<file path="src/rtl/bcd_seq_converter_if.sv">
// Handshake bundle for the sequential binary-to-BCD converter.
// master drives operands and out_ready; slave is the converter.
interface bcd_seq_converter_if #(
  parameter int WIDTH  = 8,
  parameter int DIGITS = 3
);
  logic                  in_valid;
  logic                  in_ready;
  logic [WIDTH-1:0]      in_bin;
  logic                  out_valid;
  logic                  out_ready;
  logic [4*DIGITS-1:0]   out_bcd;
  logic                  out_neg;
  logic                  busy;

  modport master (
    output in_valid,
    output in_bin,
    output out_ready,
    input  in_ready,
    input  out_valid,
    input  out_bcd,
    input  out_neg,
    input  busy
  );

  modport slave (
    input  in_valid,
    input  in_bin,
    input  out_ready,
    output in_ready,
    output out_valid,
    output out_bcd,
    output out_neg,
    output busy
  );
endinterface

</file>
<file path="src/rtl/bcd_seq_converter.sv">
// Iterative double-dabble binary-to-BCD converter, one bit per clock.
// Optional signed input handling is enabled by defining BCD_SIGNED_EN.
module bcd_seq_converter #(
  parameter int WIDTH  = 8,
  parameter int DIGITS = 3
) (
  input  logic                 clk,
  input  logic                 rst_n,
  bcd_seq_converter_if.slave   bus
);

  localparam int BW = 4 * DIGITS;
  localparam int CW = $clog2(WIDTH + 1);

  typedef enum logic [1:0] {
    IDLE,
    SHIFT,
    DONE
  } state_t;

  state_t            state_q;
  logic [CW-1:0]     cnt_q;
  logic [WIDTH-1:0]  bin_q;
  logic [BW-1:0]     bcd_q;
  logic [BW-1:0]     obcd_q;
  logic              ovld_q;

  logic [BW-1:0]     adj;
  logic [BW+WIDTH-1:0] sh;
  logic [BW-1:0]     bcd_d;
  logic [WIDTH-1:0]  bin_d;
  logic [WIDTH-1:0]  mag_d;

  // Per-digit +3 on digits >= 5; no carry crosses a digit boundary.
  always_comb begin
    adj = bcd_q;
    for (int i = 0; i < DIGITS; i++) begin
      if (bcd_q[4*i +: 4] >= 4'd5)
        adj[4*i +: 4] = bcd_q[4*i +: 4] + 4'd3;
    end
  end

  assign sh    = {adj, bin_q} << 1;
  assign bcd_d = sh[BW+WIDTH-1:WIDTH];
  assign bin_d = sh[WIDTH-1:0];

`ifdef BCD_SIGNED_EN
  logic sign_q;
  logic oneg_q;
  logic neg_d;

  assign neg_d = bus.in_bin[WIDTH-1];
  assign mag_d = neg_d ? (~bus.in_bin + WIDTH'(1))
                       : bus.in_bin;
  assign bus.out_neg = oneg_q;
`else
  assign mag_d = bus.in_bin;
  assign bus.out_neg = 1'b0;
`endif

  always_ff @(posedge clk or negedge rst_n) begin
    if (!rst_n) begin
      state_q <= IDLE;
      cnt_q   <= '0;
      bin_q   <= '0;
      bcd_q   <= '0;
      obcd_q  <= '0;
      ovld_q  <= 1'b0;
`ifdef BCD_SIGNED_EN
      sign_q  <= 1'b0;
      oneg_q  <= 1'b0;
`endif
    end else begin
      unique case (state_q)
        IDLE: begin
          if (bus.in_valid) begin
            bin_q   <= mag_d;
            bcd_q   <= '0;
            cnt_q   <= CW'(WIDTH);
            state_q <= SHIFT;
`ifdef BCD_SIGNED_EN
            sign_q  <= neg_d;
`endif
          end
        end
        SHIFT: begin
          bin_q <= bin_d;
          bcd_q <= bcd_d;
          cnt_q <= cnt_q - CW'(1);
          if (cnt_q == CW'(1)) begin
            obcd_q  <= bcd_d;
            ovld_q  <= 1'b1;
            state_q <= DONE;
`ifdef BCD_SIGNED_EN
            oneg_q  <= sign_q;
`endif
          end
        end
        DONE: begin
          if (bus.out_ready) begin
            ovld_q  <= 1'b0;
            state_q <= IDLE;
          end
        end
        default: state_q <= IDLE;
      endcase
    end
  end

  assign bus.in_ready  = (state_q == IDLE);
  assign bus.busy      = (state_q == SHIFT);
  assign bus.out_valid = ovld_q;
  assign bus.out_bcd   = obcd_q;

endmodule

</file>
<file path="src/flat_wrapper.sv">
// flat-port wrapper written by rule: the top's interface ports become plain ports
module bcd_seq_converter_flat 
#(
  parameter int WIDTH  = 8,
  parameter int DIGITS = 3
)
  (clk, rst_n, bus_in_valid, bus_in_bin, bus_out_ready, bus_in_ready, bus_out_valid, bus_out_bcd, bus_out_neg, bus_busy);
  bcd_seq_converter_if #(.WIDTH(WIDTH), .DIGITS(DIGITS)) bus_i ();
  input  logic clk;
  input  logic rst_n;
  input wire logic [$bits(bus_i.in_valid)-1:0] bus_in_valid;
  input wire logic [$bits(bus_i.in_bin)-1:0] bus_in_bin;
  input wire logic [$bits(bus_i.out_ready)-1:0] bus_out_ready;
  output wire logic [$bits(bus_i.in_ready)-1:0] bus_in_ready;
  output wire logic [$bits(bus_i.out_valid)-1:0] bus_out_valid;
  output wire logic [$bits(bus_i.out_bcd)-1:0] bus_out_bcd;
  output wire logic [$bits(bus_i.out_neg)-1:0] bus_out_neg;
  output wire logic [$bits(bus_i.busy)-1:0] bus_busy;
  assign bus_i.in_valid = bus_in_valid;
  assign bus_i.in_bin = bus_in_bin;
  assign bus_i.out_ready = bus_out_ready;
  assign bus_in_ready = bus_i.in_ready;
  assign bus_out_valid = bus_i.out_valid;
  assign bus_out_bcd = bus_i.out_bcd;
  assign bus_out_neg = bus_i.out_neg;
  assign bus_busy = bus_i.busy;
  bcd_seq_converter #(.WIDTH(WIDTH), .DIGITS(DIGITS)) u_core (.clk(clk), .rst_n(rst_n), .bus(bus_i));
endmodule
</file>
<file path="config.mk">
export PLATFORM = asap7
export DESIGN_NAME = bcd_seq_converter_flat
export DESIGN_NICKNAME = d
export VERILOG_FILES = /design/src/rtl/bcd_seq_converter_if.sv /design/src/rtl/bcd_seq_converter.sv /design/src/flat_wrapper.sv
export SDC_FILE = /design/constraint.sdc
export NUM_CORES = 1
export LEC_CHECK = 0
export BUFFER_PORTS_ARGS = -buffer_cell BUFx2_ASAP7_75t_R
export CAP_MARGIN = 20
export CORE_ASPECT_RATIO = 1.5
export CORE_MARGIN = 2.5
export CORE_UTILIZATION = 30
export CORNER = WC
export DETAILED_ROUTE_END_ITERATION = 8
export PLACE_DENSITY_LB_ADDON = 0.05
export SETUP_SLACK_MARGIN = 15.0
export SLEW_MARGIN = 15
export SYNTH_ARGS = -nofsm -noshare
export SYNTH_HDL_FRONTEND = slang
export SYNTH_SLANG_ARGS = --single-unit
</file>
<file path="constraint.sdc">
# times in ps, capacitances in fF
create_clock -name clk -period 480 [get_ports clk]
set_input_delay 24 -clock clk [delete_from_list [all_inputs] [get_ports clk]]
set_output_delay 24 -clock clk [all_outputs]
set_load 2 [all_outputs]
</file>
==> run summary, run 1 <==
CP max FO: 14
deepest clock path buffer count: 2
crit end category: output pin
Layout area overhead: 23.0%
IO Count: 28
first-pass GRT wire length: 1.04 mm
clock skew: 5.39 ps
remaining antenna violation count: 0
most common cell after layout, fill and taps aside: BUFx2
Final Cycle Share: 0.858
total negative slack: 0 ps
H-tree level count: 2
post-placement cell area: 36.0 sq um
ratio of cells with drive above 1 in the final layout: 0.301
outcome: completed
#FFs+latches synth: 39
VDD IR max: 0.00198 V
DR WL M3: 337 microns
DR iter-0 viols: 30
grt total ovfl: 0
drt pass-1 iters: 2
# Max-Cap Violations: 0
routed length on M4: 36 microns
insertion delay to the later sink of the worst-skew pair: 81 ps
Post-synth top flop: DFFASRHQNx1
Antenna Cells: 0
setup ws final: 67.9 ps
Final Util: 0.379
Slew Limit Fails: 0
Chip Height: 17.4 microns
CP arrival: 388 ps
Worst Setup Path Type: reg -> out
Core Box Area: 99.7 sq um
vias post-DR: 2,092
Die ar.: 231 sq um
RD Place Congestion: 0.512
Total Power: 420 uW
RSZ-0062 raised after global routing: false
Pwr per Cell Area: 11,100 nW/um^2
WHS: 0.247 ps
clk slew on worst S/H paths: 36 ps
IO Port Bufs: 26
Least-Margin Pin Slew: 210 ps
DRC: 0
Clock Sinks: 39
CTS tree: done
vias in the first global route: 2,022
Rows: 45
CTS Buf Count: 5
synthesized area per cell: 0.142 sq um
Clock Tree Root: BUFx4
wire length on M2: 269 microns
pre-CTS WS: 73.4 ps
HP Class: in -> async
post-synthesis sequential area ratio: 0.481
fmax: 2.43 GHz
post-CTS setup buffers: 0
Slew headroom: 0.343
most frequent cells in the layout: BUFx2, DFFASRHQNx1, TIEHIx1
Die W: 13.3 microns
Cells after Synth: 217
Ys Warns: 1
Worst Setup Start Kind: flop
pin count of the biggest net entering global routing: 31
fin crit period: 412 ps
GRT Util Overall: 0.0353
Final setup violation count: 0
CP Data Required Time: 456 ps
DP Cell Count: 362
Vias/cell: 5.48
Initial Utilization: 0.308
wire per inst: 1.74 microns
Mapped Area: 30.7 sq um
nets@finish: 303
Pleak: 322 nW
Async SR Flop Fraction: 1.00
hpwl dp: 487 microns
WL final: 663 microns
Finished Layout Cells: 382
Cell variety after synth: 30
design area: 37.8 sq um
final hold violation count: 0
worst paths after layout:
check / start / slack, ps / endpoint / cells past startpoint
max: u_core.state_q[1] / 68 / bus_busy / 4
min: rst_n / 0.2 / u_core.bus.out_bcd[6] / 2
max reg2reg: u_core.cnt_q[1] / 70 / u_core.bus.out_bcd[4] / 4
min reg2reg: u_core.bus.out_valid / 83 / u_core.bus.out_valid / 1
max in group asynchronous: rst_n / 341 / u_core.bus.out_bcd[8] / 3
min in group clk: bus_out_ready / 12 / u_core.bus.out_valid / 4
Yosys cell counts, types with 2 or more instances:
master	number	area (sq um)
AND2x2	9	0.787
AND3x1	8	0.700
AND4x1	3	0.306
AO21x1	19	1.66
AO21x2	2	0.204
AO32x1	3	0.350
AOI21x1	13	1.52
BUFx2	10	0.729
BUFx3	2	0.175
BUFx6f	2	0.292
DFFASRHQNx1	39	14.8
INVx1	34	1.49
NAND2x1	13	1.14
NOR2x1	3	0.262
OA211x2	10	1.17
OA21x2	8	0.816
OAI21x1	5	0.583
OAI22x1	7	1.02
OR3x1	13	1.14
OR4x1	3	0.306
XNOR2x2	2	0.321
kinds of logic after synthesis:
family,Yosys count,synth area share
flops,39,0.481
other cells,2,0.00285
simple gates,55,0.167
buf+inv,51,0.0963
xor+xnor,2,0.0104
compound gates,68,0.242
worst max-delay path, cell delays in order, from the launching register on:
cell         delay [ps]
DFFASRHQNx1         113
BUFx2                70
NAND2x1              37
INVx2                38
BUFx2                46
sequential cells by signal, indices dropped and copies added (netlist names):
name,count
u_core.bcd_q,12
u_core.bin_q,8
u_core.bus.out_bcd,12
u_core.bus.out_valid,1
u_core.cnt_q,4
u_core.state_q,2
layout make-up:
| type | count | area (sq um) |
|---|---|---|
| clock buffer | 8 | 0.860 |
| fill | 560 | 61.9 |
| inverter | 36 | 1.66 |
| multi-input combinational | 125 | 12.9 |
| sequential | 39 | 14.8 |
| tap | 90 | 2.62 |
| tie | 40 | 1.75 |
| timing repair buffer | 44 | 3.21 |
layer usage:
| metal | GRT usage | share of wire |
|---|---|---|
| M7 | 0 | 0 |
| M3 | 0.0736 | 0.51 |
| M4 | 0.0135 | 0.054 |
| M6 | 0 | 0 |
| M2 | 0.0710 | 0.41 |
| M5 | 0.0126 | 0.029 |
power breakdown:
| part | internal, mW | leakage [nW] | switching, mW |
|---|---|---|---|
| combinational | 0.106 | 216 | 0.102 |
| sequential | 0.125 | 91.1 | 0.0376 |
| clock | 0.0247 | 14.4 | 0.0247 |
| total | 0.255 | 322 | 0.165 |
what timing repair did:
action | 4_1_cts | 5_1_grt
setup endpoints to repair | 0 | 1
hold endpoints to repair | 39 | 0
gates resized for setup | 0 | 1
hold buffers | 12 | 0
No activity file was read; power rests on OpenSTA's default activity.
==> inputs of run 2 (changes only) <==
Clock period 480 ps to 530 ps, I/O delays scaled along.
==> run 2 against run 1 <==
Effect of this change: sequential share of layout area fell by 0.14 points; critical path depth did not move; register-to-register slack improved by 55 ps; non-clock buffer count rose by 2; via count rose by 3.7%; flip-flop and latch count did not move; worst hold slack improved by 11 ps; largest cell class unchanged; global-route usage rose by 0.12 points; die area did not move; wire length rose by 2.6%; critical endpoint unchanged; worst setup slack improved by 11 ps.
==> run summary, run 2 (synthesis results as in run 1) <==
DP Cell Count: 361
Least-Margin Pin Slew: 184 ps
DRC: 0
insertion delay to the later sink of the worst-skew pair: 82 ps
clk slew on worst S/H paths: 37 ps
Die W: 13.3 microns
design area: 37.9 sq um
total negative slack: 0 ps
Crit path top cell by count: BUFx2
RD Place Congestion: 0.511
Pwr per Cell Area: 10,000 nW/um^2
clock skew: 6.01 ps
drt pass-1 iters: 2
Total Power: 381 uW
register area: 14.8 sq um
final hold violation count: 0
grt total ovfl: 0
GRT Util Overall: 0.0365
vias post-DR: 2,169
# Max-Cap Violations: 0
Fillers: 576
routed length on M4: 46 microns
outcome: completed
Layout area overhead: 23.4%
H-tree level count: 2
Vias/cell: 5.65
CP Data Required Time: 503 ps
post-CTS setup buffers: 0
CTS Buf Count: 5
ratio of cells with drive above 1 in the final layout: 0.303
flop-to-flop setup slack: 125 ps
RSZ-0062 raised after global routing: false
Finished Layout Cells: 384
vias in the first global route: 2,000
Clock Sinks: 39
IO Count: 28
nets@finish: 305
Slew Limit Fails: 0
critical path, cell by cell: BUFx2 > NAND2x1 > INVx1 > BUFx2
Pleak: 323 nW
Rows: 45
fin crit period: 451 ps
Final Cycle Share: 0.851
HP Class: in -> async
Die ar.: 231 sq um
hpwl dp: 491 microns
remaining antenna violation count: 0
wire per inst: 1.77 microns
Chip Height: 17.4 microns
crit end category: output pin
IO Port Bufs: 26
crit path max-delay cell type: DFFASRHQNx1
deepest clock path buffer count: 2
Final Util: 0.380
R2R depth: 5
pin count of the biggest net entering global routing: 19
CP max FO: 14
FF-to-FF End: u_core.bin_q[5]
fmax: 2.22 GHz
Crit path buffers/inverters: 3
Worst Setup Start Kind: flop
Worst Setup Path Type: reg -> out
DR iter-0 viols: 76
WL final: 680 microns
DR WL M3: 352 microns
most frequent cells in the layout: BUFx2, DFFASRHQNx1, TIEHIx1
first-pass GRT wire length: 1.07 mm
Reg-to-Reg Start: u_core.state_q[1]
Antenna Cells: 0
Top delay family on crit path: buffers and inverters
Crit path largest cell delay: 107 ps
wire length on M2: 262 microns
Final setup violation count: 0
Slew headroom: 0.426
VDD IR max: 0.00195 V
CTS tree: done
multi-input logic area: 12.9 sq um
Clock Tree Root: BUFx4
most common cell after layout, fill and taps aside: BUFx2
post-placement cell area: 36.0 sq um
Initial Utilization: 0.308
CP arrival: 424 ps
Core Box Area: 99.7 sq um
## run 2: cell types whose count changed in the layout (fill, tap and decap cells not counted), sizes merged
cell	previous run	this run
BUF	52	54
## run 2: timing repair
item,CTS,global route
setup endpoints to repair,0,0
hold endpoints to repair,35,0
hold buffers,15,0
gates resized for setup,0,0
## run 2: layout make-up
cell class	instances	area share
flip-flops and latches	39	0.390
multi-input cells	125	0.340
repair buffers	46	0.0884
tie cells	40	0.0461
clock buffers	8	0.0227
inverters	36	0.0434
well taps	90	0.0692
## run 2: metal layers
layer  share of wire  vias up  track usage
M5             0.028        0       0.0126
M6                 0        0            0
M1                 -      840            -
M7                 0        -            0
M4             0.068       16       0.0162
M2              0.39     1241       0.0711
M3              0.52       72       0.0767
## run 2: power by group
part           internal [mW]  switching (mW)  leakage, nW  total [mW]
clock network         0.0224          0.0225         14.4      0.0449
registers              0.113          0.0343         91.1       0.147
logic                 0.0959          0.0923          217       0.188
total                  0.231           0.149          323       0.381
## run 2: worst max-delay path by stage
stage	from	to	slack (ps)	cells after the start
after detailed placement	u_core.state_q[1]	u_core.bin_q[5]	128	5
after floorplan	u_core.state_q[1]	u_core.bus.out_bcd[4]	173	5
after global placement	u_core.state_q[1]	u_core.bin_q[5]	133	5
after CTS	u_core.state_q[1]	bus_busy	73	4
final	u_core.state_q[1]	bus_busy	79	4
after global routing	u_core.state_q[1]	bus_busy	57	4
## run 2: stage by stage
step                setup WS [ps]  hold slack, ps
floorplan                     173           -1.75
global placement              133            62.3
detailed placement            128            62.2
CTS                          73.5            9.23
global route                 56.7            8.86
finish                       79.2            11.4
## run 2: worst reg2reg max path: cells and delay by family (launching register included)
kind,cells,stage delay [ps]
buffers and inverters,2,129
AO/OA/AOI/OAI,2,94
AND/OR/NAND/NOR,1,33
flip-flops,1,114
